This run uses the IHP SG13G2 PDK with a modified .lib file. The gates' delay, capacitance and power values were changed, so the results differ from those of the original IHP SG13G2. The other PDK files (.lef, .gds, wire RC) are unchanged.

`src/rtl/led_matrix_scanner_pkg.sv`:
```
// Shared definitions for the LED matrix scanner: FSM encoding, index-width
// helper and the blanked pin levels.
package led_matrix_scanner_pkg;

  typedef enum logic [1:0] {
    ST_IDLE = 2'd0,
    ST_SCAN = 2'd1,
    ST_DONE = 2'd2
  } scan_state_t;

  localparam int MAX_DIM = 16;

  // Cathodes are active-low, anodes active-high: blank means no LED can light.
  localparam logic [MAX_DIM-1:0] BLANK_CATHODE = '1;
  localparam logic [MAX_DIM-1:0] BLANK_ANODE   = '0;

  function automatic int idx_width(input int rows, input int cols);
    return $clog2(rows * cols);
  endfunction

endpackage

```
`src/rtl/led_matrix_scanner_scan_row_counter.sv`:
```
// Combined dwell + row counter; holds at zero while not running and flags
// the final dwell cycle of the final row.
module scan_row_counter #(
  parameter int ROWS  = 8,
  parameter int DWELL = 1,
  localparam int RW   = $clog2(ROWS),
  localparam int DW   = (DWELL > 1) ? $clog2(DWELL) : 1
) (
  input  logic          clk,
  input  logic          rst_n,
  input  logic          run,
  output logic [RW-1:0] row,
  output logic          last
);

  logic [DW-1:0] dwell;
  logic          end_dwell;

  assign end_dwell = (dwell == DW'(DWELL - 1));
  assign last      = run && end_dwell && (row == RW'(ROWS - 1));

  always_ff @(posedge clk or negedge rst_n) begin
    if (!rst_n) begin
      row   <= '0;
      dwell <= '0;
    end else if (!run) begin
      row   <= '0;
      dwell <= '0;
    end else if (end_dwell) begin
      dwell <= '0;
      row   <= (row == RW'(ROWS - 1)) ? '0 : row + 1'b1;
    end else begin
      dwell <= dwell + 1'b1;
    end
  end

endmodule

```
`src/rtl/led_matrix_scanner.sv`:
```
// Snapshots a flat LED frame on request and scans it row by row onto the
// matrix pins, with optional continuous rescan and single-LED blinking.
module led_matrix_scanner
  import led_matrix_scanner_pkg::*;
#(
  parameter int ROWS         = 8,
  parameter int COLS         = 8,
  parameter int DWELL        = 1,
  parameter int BLINK_FRAMES = 4,
  parameter int CONTINUOUS   = 0
) (
  input  logic                          in_clka,
  input  logic                          in_restart_n,
  input  logic                          in_start,
  input  logic [ROWS*COLS-1:0]          in_led_array_flat,
  input  logic                          in_blink_en,
  input  logic [idx_width(ROWS,COLS)-1:0] in_blink_index,
  output logic [ROWS-1:0]               out_row_cathode,
  output logic [COLS-1:0]               out_column_anode,
  output logic                          out_busy,
  output logic                          out_scan_done
);

  localparam int N  = ROWS * COLS;
  localparam int RW = $clog2(ROWS);
  localparam int BW = $clog2(BLINK_FRAMES + 1);

  scan_state_t   state, state_nxt;
  logic          load;
  logic [N-1:0]  snapshot, snap_nxt, blink_mask;
  logic [RW-1:0] row;
  logic          last;
  logic [BW-1:0] blink_cnt, blink_cnt_nxt;
  logic          blink_phase, blink_phase_nxt;

  scan_row_counter #(.ROWS(ROWS), .DWELL(DWELL)) u_cnt (
    .clk   (in_clka),
    .rst_n (in_restart_n),
    .run   (state == ST_SCAN),
    .row   (row),
    .last  (last)
  );

  always_comb begin
    state_nxt = state;
    load      = 1'b0;
    case (state)
      ST_IDLE: if (in_start) begin
        state_nxt = ST_SCAN;
        load      = 1'b1;
      end
      ST_SCAN: if (last) state_nxt = ST_DONE;
      ST_DONE: begin
        if (CONTINUOUS != 0) begin
          state_nxt = ST_SCAN;
          load      = 1'b1;
        end else begin
          state_nxt = ST_IDLE;
        end
      end
      default: state_nxt = ST_IDLE;
    endcase
  end

  // A snapshot taken in DONE must see the phase after this frame is counted.
  always_comb begin
    blink_cnt_nxt   = blink_cnt;
    blink_phase_nxt = blink_phase;
    if (!in_blink_en) begin
      blink_cnt_nxt   = '0;
      blink_phase_nxt = 1'b1;
    end else if (state == ST_DONE) begin
      if (blink_cnt == BW'(BLINK_FRAMES - 1)) begin
        blink_cnt_nxt   = '0;
        blink_phase_nxt = ~blink_phase;
      end else begin
        blink_cnt_nxt = blink_cnt + 1'b1;
      end
    end
  end

  // Shifting past the top bit yields zero, so out-of-range indices mask nothing.
  assign blink_mask = (in_blink_en && !blink_phase_nxt)
                      ? ({{(N-1){1'b0}}, 1'b1} << in_blink_index) : '0;
  assign snap_nxt   = in_led_array_flat & ~blink_mask;

  always_ff @(posedge in_clka or negedge in_restart_n) begin
    if (!in_restart_n) begin
      state       <= ST_IDLE;
      snapshot    <= '0;
      blink_cnt   <= '0;
      blink_phase <= 1'b1;
    end else begin
      state       <= state_nxt;
      blink_cnt   <= blink_cnt_nxt;
      blink_phase <= blink_phase_nxt;
      if (load) snapshot <= snap_nxt;
    end
  end

  always_comb begin
    out_row_cathode  = BLANK_CATHODE[ROWS-1:0];
    out_column_anode = BLANK_ANODE[COLS-1:0];
    if (state == ST_SCAN) begin
      out_row_cathode[row] = 1'b0;
      out_column_anode     = snapshot[row*COLS +: COLS];
    end
  end

  assign out_busy      = (state == ST_SCAN);
  assign out_scan_done = (state == ST_DONE);

endmodule
```
`config.mk`:
```
export PLATFORM = ihp-sg13g2
export DESIGN_NAME = led_matrix_scanner
export DESIGN_NICKNAME = d
export VERILOG_FILES = /design/src/rtl/led_matrix_scanner_pkg.sv /design/src/rtl/led_matrix_scanner_scan_row_counter.sv /design/src/rtl/led_matrix_scanner.sv
export SDC_FILE = /design/constraint.sdc
export NUM_CORES = 1
export LEC_CHECK = 0
export CORE_UTILIZATION = 35
export DETAILED_ROUTE_END_ITERATION = 6
export DONT_BUFFER_PORTS = 1
export GPL_TIMING_DRIVEN = 1
export HOLD_SLACK_MARGIN = 0.12
export LIB_FILES = /design/modified/sg13g2_stdcell_typ_1p20V_25C.lib
export PLACE_DENSITY_LB_ADDON = 0.2
export RECOVER_POWER = 100
export SYNTH_ARGS = -nofsm -noshare
export SYNTH_HDL_FRONTEND = slang
export SYNTH_HIERARCHICAL = 1
export SYNTH_SLANG_ARGS = --single-unit
export TNS_END_PERCENT = 30
```
`constraint.sdc`:
```
create_clock -name in_clka -period 1.4 [get_ports in_clka]
set_clock_uncertainty 0.2 [all_clocks]
set_input_delay 0.14 -clock in_clka [delete_from_list [all_inputs] [get_ports in_clka]]
set_output_delay 0.14 -clock in_clka [all_outputs]
set_load 0.005 [all_outputs]
```
`ihp-sg13g2_excerpts/config.mk`:
```
# From ihp-sg13g2/config.mk (excerpt)
# A value set with ?= is a default, which the design's own settings replace.
export DONT_USE_CELLS += \
sg13g2_lgcp_1 \
sg13g2_sighold \
sg13g2_slgcp_1 \
sg13g2_dfrbp_2
export MIN_ROUTING_LAYER    ?= Metal2
export MAX_ROUTING_LAYER    ?= Metal5
```
`ihp-sg13g2_excerpts/tech.lef`:
```
# From ihp-sg13g2/lef/sg13g2_tech.lef (excerpt)
LAYER Metal1
  TYPE ROUTING ;
  DIRECTION HORIZONTAL ;
  PITCH 0.42 ;
  WIDTH 0.16 ;
END Metal1
LAYER Metal2
  TYPE ROUTING ;
  DIRECTION VERTICAL ;
  PITCH 0.48 ;
  WIDTH 0.20 ;
END Metal2
LAYER Metal3
  TYPE ROUTING ;
  DIRECTION HORIZONTAL ;
  PITCH 0.42 ;
  WIDTH 0.20 ;
END Metal3
LAYER Metal4
  TYPE ROUTING ;
  DIRECTION VERTICAL ;
  PITCH 0.48 ;
  WIDTH 0.20 ;
END Metal4
LAYER Metal5
  TYPE ROUTING ;
  DIRECTION HORIZONTAL ;
  PITCH 0.42 ;
  WIDTH 0.20 ;
END Metal5
# From ihp-sg13g2/lef/sg13g2_stdcell.lef (excerpt)
SITE CoreSite
  CLASS CORE ;
  SIZE 0.48 BY 3.78 ;
END CoreSite
```
`ihp-sg13g2_excerpts/setRC.tcl`:
```
# From ihp-sg13g2/setRC.tcl (excerpt)
# Resistance in kohm and capacitance in pF, per um of wire. Final timing uses extracted values instead.
set_layer_rc -layer Metal2 -resistance 2.53519E-03 -capacitance 1.69121E-04
set_layer_rc -layer Metal3 -resistance 1.54329E-03 -capacitance 1.82832E-04
set_layer_rc -layer Metal4 -resistance 6.31424E-04 -capacitance 1.66454E-04
set_layer_rc -layer Metal5 -resistance 6.84051E-04 -capacitance 8.57431E-05
set_wire_rc -signal -resistance 2.07259E-03 -capacitance 1.73072E-04
set_wire_rc -clock -resistance 2.48603E-03 -capacitance 1.44812E-04
```
`ihp-sg13g2_excerpts/modified/cells.lib`:
```
/* modified .lib (not the original values) */
/* Excerpt of the modified library that the flow read. Cells: for some kinds of gate, the type with
   the most total area after synthesis of the first run. It also covers part of the worst setup path
   after synthesis of the first run. Some of that path's arcs have their delay table, with only the
   index points near the path's slews and loads. Of an arc's conditions, only those that set its
   delay on the path are kept. Further tables are examples, with their first few index points only.
   Other cells, attributes and tables are omitted. */
/* /design/modified/sg13g2_stdcell_typ_1p20V_25C.lib (modified) */
library (sg13g2_stdcell_typ_1p20V_25C) {
  delay_model : table_lookup;
  capacitive_load_unit (1,pf);
  leakage_power_unit : "1pW";
  time_unit : "1ns";
  voltage_unit : "1V";
  input_threshold_pct_fall : 50;
  input_threshold_pct_rise : 50;
  nom_voltage : 1.2;
  output_threshold_pct_fall : 50;
  output_threshold_pct_rise : 50;
  slew_lower_threshold_pct_fall : 20;
  slew_lower_threshold_pct_rise : 20;
  slew_upper_threshold_pct_fall : 80;
  slew_upper_threshold_pct_rise : 80;
  power_lut_template (POWER_7x7ds1) {
    variable_1 : input_transition_time;
    variable_2 : total_output_net_capacitance;
  }
  lu_table_template (TIMING_DELAY_7x7ds1) {
    variable_1 : input_net_transition;
    variable_2 : total_output_net_capacitance;
  }
  power_lut_template (passive_POWER_7x1ds1) {
    variable_1 : input_transition_time;
  }
  cell (sg13g2_a22oi_1) {
    area : 10.8486;
    cell_leakage_power : 348.551;
    pin (Y) {
      direction : "output";
      function : "!((A1*A2)+(B1*B2))";
      max_capacitance : 0.3;
      timing () {
        related_pin : "A1";
        timing_sense : negative_unate;
        timing_type : combinational;
        cell_rise (TIMING_DELAY_7x7ds1) {
          index_1 ("0.0186, 0.0966");
          index_2 ("0.001, 0.0234, 0.039");
          values ( \
            "0.0378527, 0.129885, 0.193019", \
            "0.0574196, 0.153199, 0.216594" \
          );
        }
      }
      internal_power () {
        related_pin : "B2";
        rise_power (POWER_7x7ds1) {
          index_1 ("0.0186, 0.0966");
          index_2 ("0.001, 0.0234, 0.039");
          values ( \
            "0.0018592, 0.00203476, 0.00202629", \
            "0.00166894, 0.0018723, 0.00191571" \
          );
        }
      }
    }
    pin (A1) {
      direction : "input";
      capacitance : 0.00325879;
    }
    pin (A2) {
      direction : "input";
      capacitance : 0.00325047;
    }
    pin (B1) {
      direction : "input";
      capacitance : 0.00318976;
    }
    pin (B2) {
      direction : "input";
      capacitance : 0.00316616;
    }
  }
  cell (sg13g2_and2_1) {
    area : 9.072;
    cell_leakage_power : 199.535;
    pin (X) {
      direction : "output";
      function : "(A*B)";
      max_capacitance : 0.3;
      timing () {
        related_pin : "A";
        timing_sense : positive_unate;
        timing_type : combinational;
        cell_rise (TIMING_DELAY_7x7ds1) {
          index_1 ("0.0186, 0.0966");
          index_2 ("0.001, 0.0234");
          values ( \
            "0.0464082, 0.0945574", \
            "0.068941, 0.117772" \
          );
        }
      }
    }
    pin (A) {
      direction : "input";
      capacitance : 0.00310192;
    }
    pin (B) {
      direction : "input";
      capacitance : 0.00309407;
    }
  }
  cell (sg13g2_buf_2) {
    area : 9.072;
    cell_leakage_power : 294.103;
    pin (X) {
      direction : "output";
      function : "A";
      max_capacitance : 0.6;
      timing () {
        related_pin : "A";
        timing_sense : positive_unate;
        timing_type : combinational;
        cell_rise (TIMING_DELAY_7x7ds1) {
          index_1 ("0.0186, 0.0966, 0.174, 0.3294");
          index_2 ("0.0468, 0.078, 0.1296");
          values ( \
            "0.13125, 0.176766, 0.251595", \
            "0.171312, 0.216778, 0.291555", \
            "0.198046, 0.243582, 0.318451", \
            "0.238906, 0.2837, 0.358133" \
          );
        }
      }
    }
    pin (A) {
      direction : "input";
      capacitance : 0.00301215;
    }
  }
  cell (sg13g2_dfrbpq_1) {
    area : 48.9888;
    cell_leakage_power : 638.145;
    pin (Q) {
      direction : "output";
      function : "IQ";
      max_capacitance : 0.3;
      timing () {
        related_pin : "CLK";
        timing_sense : non_unate;
        timing_type : rising_edge;
        cell_rise (TIMING_DELAY_7x7ds1) {
          index_1 ("0.0186, 0.0966");
          index_2 ("0.001, 0.0234, 0.039");
          values ( \
            "0.121923, 0.172814, 0.2066", \
            "0.151229, 0.202568, 0.236445" \
          );
        }
      }
    }
    pin (CLK) {
      direction : "input";
      capacitance : 0.00318513;
      internal_power () {
        rise_power (passive_POWER_7x1ds1) {
          index_1 ("0.0186, 0.0966, 0.174");
          values ( \
            "0.00784323, 0.00756895, 0.0075877" \
          );
        }
      }
    }
    pin (D) {
      direction : "input";
      capacitance : 0.00163256;
    }
    pin (RESET_B) {
      direction : "input";
      capacitance : 0.00584966;
    }
    ff (IQ,IQN) {
      clear : "RESET_B'";
      clocked_on : "CLK";
      next_state : "D";
    }
  }
  cell (sg13g2_inv_1) {
    area : 5.4432;
    cell_leakage_power : 143.017;
    pin (Y) {
      direction : "output";
      function : "!(A)";
      max_capacitance : 0.3;
      timing () {
        related_pin : "A";
        timing_sense : negative_unate;
        timing_type : combinational;
        cell_rise (TIMING_DELAY_7x7ds1) {
          index_1 ("0.0186, 0.0966, 0.174");
          index_2 ("0.001, 0.0234");
          values ( \
            "0.0211816, 0.0874438", \
            "0.0410284, 0.1312", \
            "0.0509431, 0.165861" \
          );
        }
      }
    }
    pin (A) {
      direction : "input";
      capacitance : 0.00249468;
    }
  }
  cell (sg13g2_mux4_1) {
    area : 38.1024;
    cell_leakage_power : 990.397;
    pin (X) {
      direction : "output";
      function : "(A0*(!S0*!S1))+(A1*(S0*!S1))+(A2*(!S0*S1))+(A3*(S0*S1))";
      max_capacitance : 0.3;
      timing () {
        related_pin : "S0";
        timing_sense : negative_unate;
        timing_type : combinational;
        when : "(A2 * !A3 * S1)";
        cell_fall (TIMING_DELAY_7x7ds1) {
          index_1 ("0.0186, 0.0966, 0.174");
          index_2 ("0.001, 0.0234");
          values ( \
            "0.179248, 0.253717", \
            "0.215674, 0.290013", \
            "0.23891, 0.313168" \
          );
        }
      }
    }
    pin (A0) {
      direction : "input";
      capacitance : 0.00339453;
    }
    pin (A1) {
      direction : "input";
      capacitance : 0.00336688;
    }
    pin (A2) {
      direction : "input";
      capacitance : 0.00339288;
    }
    pin (A3) {
      direction : "input";
      capacitance : 0.00346823;
    }
    pin (S0) {
      direction : "input";
      capacitance : 0.0100635;
    }
    pin (S1) {
      direction : "input";
      capacitance : 0.00612202;
    }
  }
  cell (sg13g2_nand2_1) {
    area : 7.2576;
    cell_leakage_power : 125.931;
    pin (Y) {
      direction : "output";
      function : "!(A*B)";
      max_capacitance : 0.3;
      timing () {
        related_pin : "A";
        timing_sense : negative_unate;
        timing_type : combinational;
        cell_rise (TIMING_DELAY_7x7ds1) {
          index_1 ("0.0186, 0.0966, 0.174");
          index_2 ("0.001, 0.0234, 0.039");
          values ( \
            "0.0231724, 0.0885975, 0.132698", \
            "0.0445797, 0.132103, 0.177777", \
            "0.0552629, 0.166574, 0.217703" \
          );
        }
      }
      internal_power () {
        related_pin : "B";
        rise_power (POWER_7x7ds1) {
          index_1 ("0.0186, 0.0966");
          index_2 ("0.001, 0.0234, 0.039");
          values ( \
            "0.00161125, 0.00173311, 0.00171273", \
            "0.00148524, 0.00162067, 0.00162496" \
          );
        }
      }
    }
    pin (A) {
      direction : "input";
      capacitance : 0.00285707;
    }
    pin (B) {
      direction : "input";
      capacitance : 0.00294834;
    }
  }
  cell (sg13g2_nor2_1) {
    area : 7.2576;
    cell_leakage_power : 143.458;
    pin (Y) {
      direction : "output";
      function : "!(A+B)";
      max_capacitance : 0.3;
      timing () {
        related_pin : "B";
        timing_sense : negative_unate;
        timing_type : combinational;
        cell_rise (TIMING_DELAY_7x7ds1) {
          index_1 ("0.0186, 0.0966, 0.174");
          index_2 ("0.001, 0.0234");
          values ( \
            "0.0294183, 0.139344", \
            "0.0484042, 0.168646", \
            "0.0586596, 0.196253" \
          );
        }
      }
    }
    pin (A) {
      direction : "input";
      capacitance : 0.00395288;
    }
    pin (B) {
      direction : "input";
      capacitance : 0.00379478;
    }
  }
  cell (sg13g2_o21ai_1) {
    area : 9.072;
    cell_leakage_power : 284.94;
    pin (Y) {
      direction : "output";
      function : "!((A1+A2)*B1)";
      max_capacitance : 0.3;
      timing () {
        related_pin : "A1";
        timing_sense : negative_unate;
        timing_type : combinational;
        cell_rise (TIMING_DELAY_7x7ds1) {
          index_1 ("0.0186, 0.0966");
          index_2 ("0.001, 0.0234, 0.039");
          values ( \
            "0.0661731, 0.221391, 0.327674", \
            "0.0943948, 0.253472, 0.360035" \
          );
        }
      }
    }
    pin (A1) {
      direction : "input";
      capacitance : 0.00310183;
    }
    pin (A2) {
      direction : "input";
      capacitance : 0.00307335;
    }
    pin (B1) {
      direction : "input";
      capacitance : 0.00295286;
    }
  }
  cell (sg13g2_or2_1) {
    area : 9.072;
    cell_leakage_power : 158.555;
    pin (X) {
      direction : "output";
      function : "(A+B)";
      max_capacitance : 0.3;
      timing () {
        related_pin : "A";
        timing_sense : positive_unate;
        timing_type : combinational;
        cell_rise (TIMING_DELAY_7x7ds1) {
          index_1 ("0.0186, 0.0966, 0.174");
          index_2 ("0.001, 0.0234");
          values ( \
            "0.0529847, 0.115001", \
            "0.0879186, 0.150426", \
            "0.110447, 0.173772" \
          );
        }
      }
    }
    pin (A) {
      direction : "input";
      capacitance : 0.00271563;
    }
    pin (B) {
      direction : "input";
      capacitance : 0.00252683;
    }
  }
  cell (sg13g2_xor2_1) {
    area : 14.5152;
    cell_leakage_power : 474.98;
    pin (X) {
      direction : "output";
      function : "(A^B)";
      max_capacitance : 0.3;
      timing () {
        related_pin : "A";
        timing_sense : non_unate;
        timing_type : combinational;
        cell_rise (TIMING_DELAY_7x7ds1) {
          index_1 ("0.0186, 0.0966, 0.174");
          index_2 ("0.001, 0.0234, 0.039");
          values ( \
            "0.0434574, 0.141094, 0.207964", \
            "0.0646313, 0.165588, 0.232676", \
            "0.077589, 0.186206, 0.253856" \
          );
        }
      }
    }
    pin (A) {
      direction : "input";
      capacitance : 0.00505584;
    }
    pin (B) {
      direction : "input";
      capacitance : 0.00451934;
    }
  }
}
```
Results with the modified .lib:
* Cells and area after synthesis of the first run, for the excerpt's cell types *
instances and area
  library cell                   number  total area (sq um)
  dfrbpq_1                       73      3576.2
  nand2_1                        134     972.5
  a22oi_1                        64      694.3
  o21ai_1                        30      272.2
  mux4_1                         7       266.7
  buf_2                          22      199.6
  nor2_1                         23      166.9
  xor2_1                         3       43.5
  and2_1                         3       27.2
  inv_1                          3       16.3
  or2_1                          1       9.1
  types not in the excerpt (17)  88      945.3
  all cells                      451     7189.9

* Slew, load and delay along the worst setup path after synthesis of the first run *
Ideal clock, no wire load.

launch
  kind = register -> output
  clock arrival at the launching flip-flop = 0.0000 ns

arcs
  library cell  pins      edges         input slew (ns)  output load (pF)  arc delay (ns)  output arrival (ns)
  dfrbpq_1      CLK -> Q  rise -> rise  0.0000           0.0177            0.1528          0.1528
  buf_2         A -> X    rise -> rise  0.0634           0.0661            0.1824          0.3352
  buf_2         A -> X    rise -> rise  0.1490           0.0518            0.1968          0.5320
  mux4_1        S0 -> X   rise -> fall  0.1199           0.0037            0.2316          0.7637
  nor2_1        B -> Y    fall -> rise  0.0380           0.0050            0.0542          0.8179

end of the path
  data arrival time = 0.8179 ns
  required time = 1.0600 ns
  path slack = 0.2421 ns

Results with the modified .lib:
==> load_flow_metrics.sql, run 1 <==
INSERT INTO impl_metrics (metric_group, metric, value, unit) VALUES
('outcome', 'status', 'finished with violations', ''),
('outcome', 'violations', 'negative hold slack, max-fanout violations, negative setup slack', ''),
('floorplanning', 'number_of_cell_rows', '37', ''),
('sta', 'unrepaired_setup_endpoints_after_global_routing', 'yes', ''),
('drt', 'postRouteAntennaNets', '0', ''),
('clock_network', 'cts_htree_levels', '4', ''),
('drt', 'dr_total_vias', '4458', ''),
('synth', 'cell_area_after_synthesis', '7190', 'sq um'),
('worst_setup_path', 'critical-path-top-delay-family', 'buffers and inverters', ''),
('sta', 'finalCritPeriodShare', '106', '%'),
('floorplanning', 'taps', '0', ''),
('synth', 'netlist_top_cells_area', 'sg13g2_dfrbpq_1 (50%), sg13g2_nand2_1 (14%), sg13g2_a22oi_1 (9.7%), sg13g2_nand2b_1 (4.8%), sg13g2_o21ai_1 (3.8%)', ''),
('grt', 'grt_max_degree', '74', ''),
('floorplanning', 'coreArea', '20000', 'sq um'),
('grt', 'grt.metal3_usage', '13.2', '%'),
('layout', 'net_total_in_the_final_layout', '780', ''),
('synth', 'synth_seq_area_share', '49.7', '%'),
('floorplanning', 'io_pins', '92', ''),
('sta', 'max-slew-margin-rel', '85.4', '%'),
('grt', 'globalRoutemetal4Util', '0', '%'),
('worst_setup_path', 'cp.required', '1.06', 'ns'),
('worst_setup_path', 'reg2reg_to', 'snapshot[19]', ''),
('sta', 'final_critical_path_setup_slack', '-0.0851', 'ns'),
('layout', 'layout.cell_area.non_filler', '11900', 'sq um'),
('drt', 'iter_0_drt_violations', '211', ''),
('drt', 'drc', '0', ''),
('placed_design', 'hpwl', '14.0', 'mm'),
('worst_setup_path', 'crit_path_cell_trace', 'buf_16 > buf_16 > mux2_1 > o21ai_1 > nor4_2 > buf_2', ''),
('floorplanning', 'floorplan.initialDensity', '36.0', '%'),
('synth', 'yosysWarningCount', '4', ''),
('worst_setup_path', 'worst_path_largest_cell_delay', '0.17', 'ns'),
('sta', 'worst_pin_slew', '0.367', 'ns'),
('layout', 'drive_above_1_share', '10.7', '%'),
('worst_setup_path', 'critical_path.slowest_cell', 'sg13g2_dfrbpq_2', ''),
('synth', 'synth_top_area_share', '49.7', '%'),
('floorplanning', 'fp.dieH', '178', 'um'),
('worst_setup_path', 'critPathCaptureType', 'output port', ''),
('sta', 'final-setup-viol-count', '10', ''),
('drt', 'postRouteWirelength', '21.7', 'mm'),
('worst_setup_path', 'worstReg2RegStart', 'state[1]', ''),
('drt', 'viasPerCell', '6.27', ''),
('sta', 'fin_setup_tns', '-0.403', 'ns'),
('sta', 'final.hold.worst_slack', '-0.299', 'ns'),
('power', 'power.density', '750', 'nW/um^2'),
('worst_setup_path', 'start_kind', 'flop', ''),
('drt', 'drt-wirelength-per-cell', '30.6', 'um'),
('worst_setup_path', 'crit_top_cell', 'sg13g2_buf_16', ''),
('grt', 'metal2_usage', '20.3', '%'),
('sta', 'timing.final.crit_period', '1.49', 'ns'),
('clock_network', 'cts.reportedPaths.clkPinSlew', '0.03', 'ns'),
('sta', 'hold_violations', '73', ''),
('job', 'max_cap_viol_count', '0', ''),
('worst_setup_path', 'critical_path_arrival', '1.15', 'ns'),
('worst_setup_path', 'critical_path.max_fanout', '8', ''),
('clock_network', 'total_cts_buffers', '17', ''),
('clock_network', 'cts-root-buf', 'sg13g2_buf_8', ''),
('clock_network', 'clk-insertion-delay-late', '0.33', 'ns'),
('synth', 'netlist.top_cell.by_area', 'sg13g2_dfrbpq_1', ''),
('sta', 'slew_viol_final', '0', ''),
('synth', 'syn_inst', '451', ''),
('worst_setup_path', 'ff2ff_path_depth', '6', ''),
('sta', 'fanout_violations', '1', ''),
('worst_setup_path', 'worstPathBufferInverterCount', '3', ''),
('grt', 'grt.overflow.total', '0', ''),
('floorplanning', 'overall_die_area', '31800', 'sq um'),
('worst_hold_path', 'timing.hold.worst.class', 'primary input to async pin', ''),
('clock_network', 'tritoncts', 'built', ''),
('grt', 'grt_antenna_before_repair', '0', ''),
('floorplanning', 'die_w', '178', 'um'),
('grt', 'grt_pass1_vias', '3985', ''),
('synth', 'synthesis.nets', '525', '');
[worst max path at each step]
stage	from	cells past startpoint	slack, ns	endpoint
after floorplan	u_cnt/row[0]	4	0.24	out_column_anode[0]
after global placement	state[1]	6	0.12	snapshot[30]
after detailed placement	state[1]	6	0.09	snapshot[58]
after CTS	u_cnt/row[2]	6	-0.15	out_column_anode[5]
after global routing	u_cnt/row[2]	7	-0.18	out_column_anode[5]
final	u_cnt/row[2]	6	-0.09	out_column_anode[5]
[cell usage in the layout (no fill, tap or decap), drive strengths merged]
cell         Yosys  routed
nor4             2       2
nor3            12      12
dlygate4sd3      0     210
buf             32      81
o21ai           30      30
a22oi           64      64
nand4            2       2
xor2             3       3
mux2             4       4
dlygate4sd2      0       1
nand3            5       5
dfrbpq          73      73
nand2          135     135
xnor2            1       1
a21oi            1       1
nand2b          38      38
and4             1       1
or2              1       1
inv              3       3
nor2b            7       7
and3             2       2
nand3b           2       2
mux4             7       7
nor2            23      23
and2             3       3
[metrics by stage]
| stage | instances | utilization (%) | setup WS, ns |
|---|---|---|---|
| after CTS | 598 | 49.4 | -0.145 |
| after floorplan | 451 | - | 0.242 |
| after global placement | 471 | 36.8 | 0.124 |
| final | 711 | 59.4 | -0.0851 |
| after global routing | 711 | 59.4 | -0.185 |
| after detailed placement | 471 | 36.8 | 0.0926 |
[cell usage after synthesis]
master	count
sg13g2_nand2_1	134
sg13g2_dfrbpq_1	73
sg13g2_a22oi_1	64
sg13g2_nand2b_1	38
sg13g2_o21ai_1	30
sg13g2_nor2_1	23
sg13g2_buf_2	22
sg13g2_nor3_1	9
sg13g2_mux4_1	7
sg13g2_nor2b_1	7
sg13g2_buf_1	5
sg13g2_nand3_1	5
sg13g2_buf_8	4
sg13g2_mux2_1	4
sg13g2_and2_1	3
sg13g2_inv_1	3
sg13g2_nor3_2	3
sg13g2_xor2_1	3
sg13g2_and3_1	2
sg13g2_nand3b_1	2
sg13g2_nand4_1	2
sg13g2_nor4_1	2
sg13g2_a21oi_1	1
sg13g2_and4_1	1
sg13g2_buf_4	1
sg13g2_nand2_2	1
sg13g2_or2_1	1
sg13g2_xnor2_1	1
[flip-flops by register name (all words and copies together), names as in the netlist]
register and flops:
state 2, u_cnt/row 3, blink_phase 1, snapshot 64
blink_cnt 3
[kinds of logic after synthesis]
| family | share of synthesized area, % |
|---|---|
| buffers and inverters | 5.02 |
| AO/OA/AOI/OAI | 13.6 |
| AND/OR/NAND/NOR | 26.1 |
| XOR/XNOR | 0.808 |
| flip-flops | 49.7 |
| multiplexers | 4.72 |
[layout make-up]
class,instances,area [sq um]
Fill cell,1007,8110
Timing Repair Buffer,268,4170
Sequential cell,73,3580
Multi-Input combinational cell,343,3310
Clock buffer,24,813
Inverter,3,21.8
[power breakdown]
part | internal (uW) | switching [uW] | total (uW)
Combinational | 1940 | 1620 | 3570
Sequential | 2900 | 336 | 3230
Clock | 1320 | 799 | 2120
Total | 6160 | 2760 | 8920
[metal layers]
layer	part of all wire (%)	up-vias	wire [um]
Metal5	0	-	0
Metal4	4.5	0	977
Metal3	43	158	9300
Metal2	53	2150	11500
Metal1	-	2150	-
[timing repair]
| action | 4_1_cts | 5_1_grt |
|---|---|---|
| hold buffers | 101 | 110 |
| setup buffers | 2 | 4 |
| pin swaps | 3 | 9 |
| endpoints found under the hold margin | 144 | 139 |
| endpoints found under the setup margin | 16 | 55 |
| resized for setup | 10 | 38 |
(Power assumes the default switching activity.)
==> run 2, diff against run 1 <==
--- a/config.mk
+++ b/config.mk
@@ -6,6 +6,7 @@
 export NUM_CORES = 1
 export LEC_CHECK = 0
 export CORE_UTILIZATION = 35
+export CTS_CLUSTER_DIAMETER = 50
 export DETAILED_ROUTE_END_ITERATION = 6
 export DONT_BUFFER_PORTS = 1
 export GPL_TIMING_DRIVEN = 1
@@ -15,6 +16,5 @@
 export RECOVER_POWER = 100
 export SYNTH_ARGS = -nofsm -noshare
 export SYNTH_HDL_FRONTEND = slang
-export SYNTH_HIERARCHICAL = 1
 export SYNTH_SLANG_ARGS = --single-unit
 export TNS_END_PERCENT = 30
Results with the modified .lib:
==> run 2 against run 1 <==
Effect of this change:
- the flow still finishes with violations (negative hold slack, max-fanout violations, negative setup slack)
- critical path depth fell by 2
- synthesized cell count rose by 1.8%
- sequential share of layout area increased by 0.53 points
- via count decreased by 3.5%
- combinational power is 8.7% lower
- sequential power hardly changed
- global-route usage down 0.14 points
- non-clock buffer count shrank 17
==> load_flow_metrics.sql, run 2 <==
INSERT INTO impl_metrics (metric_group, metric, value, unit) VALUES
('worst_setup_path', 'critical_path.max_fanout', '7', ''),
('sta', 'final_critical_path_setup_slack', '-0.00392', 'ns'),
('placed_design', 'port_buffers', '0', ''),
('worst_setup_path', 'ff2ff_path_depth', '6', ''),
('drt', 'drt-wirelength-per-cell', '30.6', 'um'),
('synth', 'synth.ff_latch_count', '73', ''),
('sta', 'max-slew-margin-rel', '83.8', '%'),
('layout', 'largest_register_ff_count', '64', ''),
('sta', 'timing.final.crit_period', '1.40', 'ns'),
('floorplanning', 'die_w', '180', 'um'),
('synth', 'synthesis.nets', '533', ''),
('clock_network', 'cts-root-buf', 'sg13g2_buf_8', ''),
('clock_network', 'cts_htree_levels', '4', ''),
('clock_network', 'total_cts_buffers', '17', ''),
('clock_network', 'tritoncts', 'built', ''),
('sta', 'fanout_violations', '1', ''),
('layout', 'area_growth_from_synthesis_to_final_layout', '58.7', '%'),
('layout', 'drive_above_1_share', '9.61', '%'),
('grt', 'grt.overflow.total', '0', ''),
('layout', 'final-instance-count-excl-fill', '697', ''),
('layout', 'biggestRegsByFlops', 'snapshot (64), blink_cnt (3), u_cnt.row (3)', ''),
('power', 'power.density', '738', 'nW/um^2'),
('clock_network', 'cts.sink_count', '73', ''),
('drt', 'viasPerCell', '6.18', ''),
('drt', 'postRouteWirelength', '21.4', 'mm'),
('clock_network', 'number_of_buffers_between_clock_root_and_the_deepest_sink', '2', ''),
('floorplanning', 'io_pins', '92', ''),
('floorplanning', 'overall_die_area', '32400', 'sq um'),
('floorplanning', 'floorplan.initialDensity', '35.5', '%'),
('job', 'max_cap_viol_count', '0', ''),
('synth', 'yosysMostFrequentCell', 'sg13g2_nand2_1', ''),
('synth', 'synth_seq_area_share', '48.6', '%'),
('grt', 'grt_usage', '8.06', '%'),
('synth', 'netlist_top_cells_area', 'sg13g2_dfrbpq_1 (49%), sg13g2_nand2_1 (13%), sg13g2_a22oi_1 (10%), sg13g2_mux2_1 (3.7%), sg13g2_mux4_1 (3.1%)', ''),
('drt', 'drc', '0', ''),
('grt', 'grt_pass1_vias', '4072', ''),
('drt', 'iter_0_drt_violations', '275', ''),
('sta', 'slew_viol_final', '0', ''),
('sta', 'worst_pin_slew', '0.407', 'ns'),
('synth', 'synth_top_area_share', '48.6', '%'),
('placed_design', 'place.detailed.instances', '467', ''),
('floorplanning', 'coreArea', '20800', 'sq um'),
('synth', 'cell_area_after_synthesis', '7360', 'sq um'),
('drt', 'drt_first_pass_iters', '7', ''),
('synth', 'yosysWarningCount', '1', ''),
('power', 'max-vdd-ir-drop', '35.7', 'mV'),
('worst_setup_path', 'worstSetupPathType', 'flop to output port', ''),
('power', 'leakagePower', '0.933', 'uW'),
('layout', 'utilization', '56.3', '%'),
('sta', 'finalCritPeriodShare', '100', '%'),
('synth', 'post_synth_most_frequent_cells', 'sg13g2_nand2_1 (127), sg13g2_dfrbpq_1 (73), sg13g2_a22oi_1 (69), sg13g2_nor2_1 (25), sg13g2_buf_1 (16)', ''),
('floorplanning', 'number_of_cell_rows', '38', ''),
('grt', 'grt_pass1_wl', '29.3', 'mm'),
('layout', 'layout.cells.most_common', 'sg13g2_dlygate4sd3_1', ''),
('floorplanning', 'fp.dieH', '180', 'um'),
('sta', 'final.hold.worst_slack', '-0.304', 'ns'),
('worst_hold_path', 'timing.hold.worst.class', 'primary input to async pin', ''),
('sta', 'timing.fmax', '712', 'MHz'),
('worst_setup_path', 'start_kind', 'flop', ''),
('worst_setup_path', 'reg2reg_to', 'snapshot[61]', ''),
('grt', 'grt_antenna_before_repair', '0', ''),
('worst_setup_path', 'cp.required', '1.06', 'ns'),
('synth', 'netlist.top_cell.by_area', 'sg13g2_dfrbpq_1', ''),
('drt', 'postRouteAntennaNets', '0', ''),
('clock_network', 'clk-insertion-delay-late', '0.32', 'ns'),
('placed_design', 'hpwl', '14.3', 'mm'),
('worst_setup_path', 'rrSetupSlack', '0.07', 'ns'),
('outcome', 'violations', 'negative hold slack, max-fanout violations, negative setup slack', ''),
('sta', 'final-setup-viol-count', '1', ''),
('layout', 'top_register', 'snapshot', ''),
('synth', 'synth_area_per_cell', '16.0', 'sq um'),
('layout', 'mostFrequentLayoutCells', 'sg13g2_dlygate4sd3_1 (199), sg13g2_nand2_1 (127), sg13g2_a22oi_1 (69), sg13g2_dfrbpq_1 (69), sg13g2_buf_1 (28)', ''),
('synth', 'syn_inst', '459', ''),
('floorplanning', 'taps', '0', ''),
('layout', 'diodes', '0', ''),
('drt', 'dr_total_vias', '4304', ''),
('layout', 'net_total_in_the_final_layout', '766', ''),
('worst_setup_path', 'critPathCaptureType', 'output port', ''),
('worst_setup_path', 'critical_path_arrival', '1.06', 'ns'),
('sta', 'unrepaired_setup_endpoints_after_global_routing', 'yes', ''),
('sta', 'hold_violations', '73', ''),
('worst_setup_path', 'worstReg2RegStart', 'state[0]', ''),
('synth', 'synthFlopType', 'sg13g2_dfrbpq_1', ''),
('grt', 'grt_max_degree', '74', ''),
('outcome', 'status', 'finished with violations', ''),
('placed_design', 'finalWeightedCongestion', '0.530', ''),
('synth', 'yosysUniqueCellTypes', '31', ''),
('clock_network', 'cts.reportedPaths.clkPinSlew', '0.03', 'ns');
==> run 2: worst max path at each step <==
stage            startpoint                   to  slack (ns)  cells after the start
5_1_grt        u_cnt.row[0]  out_column_anode[3]       -0.07                      4
2_1_floorplan  u_cnt.row[1]  out_column_anode[1]        0.30                      6
3_5_place_dp       state[0]         snapshot[30]        0.19                      6
6_report       u_cnt.row[0]  out_column_anode[3]      -0.004                      4
3_3_place_gp       in_start          snapshot[2]        0.19                      5
4_1_cts        u_cnt.row[1]  out_column_anode[7]      -0.007                      5
==> run 2: cell type report <==
cell class / instances / area [sq um]
repair buffers: 251 / 3820
multi-input cells: 337 / 3400
clock buffers: 24 / 813
inverters: 12 / 67.1
fillers: 1121 / 9060
flip-flops and latches: 73 / 3580
==> run 2: routing by layer <==
layer | share of wire [%] | track usage [%] | vias up | wire length (um)
Metal5 | 0.061 | 0 | - | 13
Metal4 | 3.1 | 0 | 4 | 670
Metal3 | 44 | 12.9 | 92 | 9350
Metal2 | 53 | 20.1 | 2056 | 11300
Metal1 | - | - | 2152 | -
==> run 2: power breakdown <==
part | switching (uW) | internal [uW] | total (uW)
combinational | 1490 | 1780 | 3260
clock | 811 | 1320 | 2140
sequential | 336 | 2890 | 3220
==> run 2: critical path, cell delays in order, from the launching register on <==
cell	delay, ns
sg13g2_dfrbpq_1	0.22
sg13g2_buf_2	0.19
sg13g2_mux2_1	0.17
sg13g2_a22oi_1	0.07
sg13g2_a21oi_1	0.09
==> run 2: what timing repair did <==
item / 4_1_cts / 5_1_grt
setup buffers: 2 / 3
resized for setup: 13 / 18
pin swaps: 2 / 8
endpoints found under the setup margin: 16 / 20
endpoints found under the hold margin: 142 / 131
hold buffers: 101 / 99
==> run 2: logic make-up (layout without fill, tap and decap cells) <==
| logic type | count (synthesis) | count (layout) | synth area share, % |
|---|---|---|---|
| xor+xnor | 5 | 5 | 0.986 |
| mux | 21 | 21 | 6.80 |
| simple gates | 223 | 223 | 24.9 |
| buf+inv | 49 | 287 | 5.82 |
| flops | 73 | 73 | 48.6 |
| compound gates | 88 | 88 | 12.9 |
==> run 2: metrics by stage <==
stage	setup slack, ns	power, uW	cell area [sq um]	TNS, ns	hold slack [ns]
CTS	-0.00651	7820	9950	-0.00882	-0.275
floorplan	0.302	4710	7360	0	-0.00165
finish	-0.00392	8620	11700	-0.00392	-0.304
global placement	0.191	5290	7430	0	0.00520
global route	-0.0662	9120	11700	-0.329	-0.316
detailed placement	0.186	5330	7430	0	0.00657
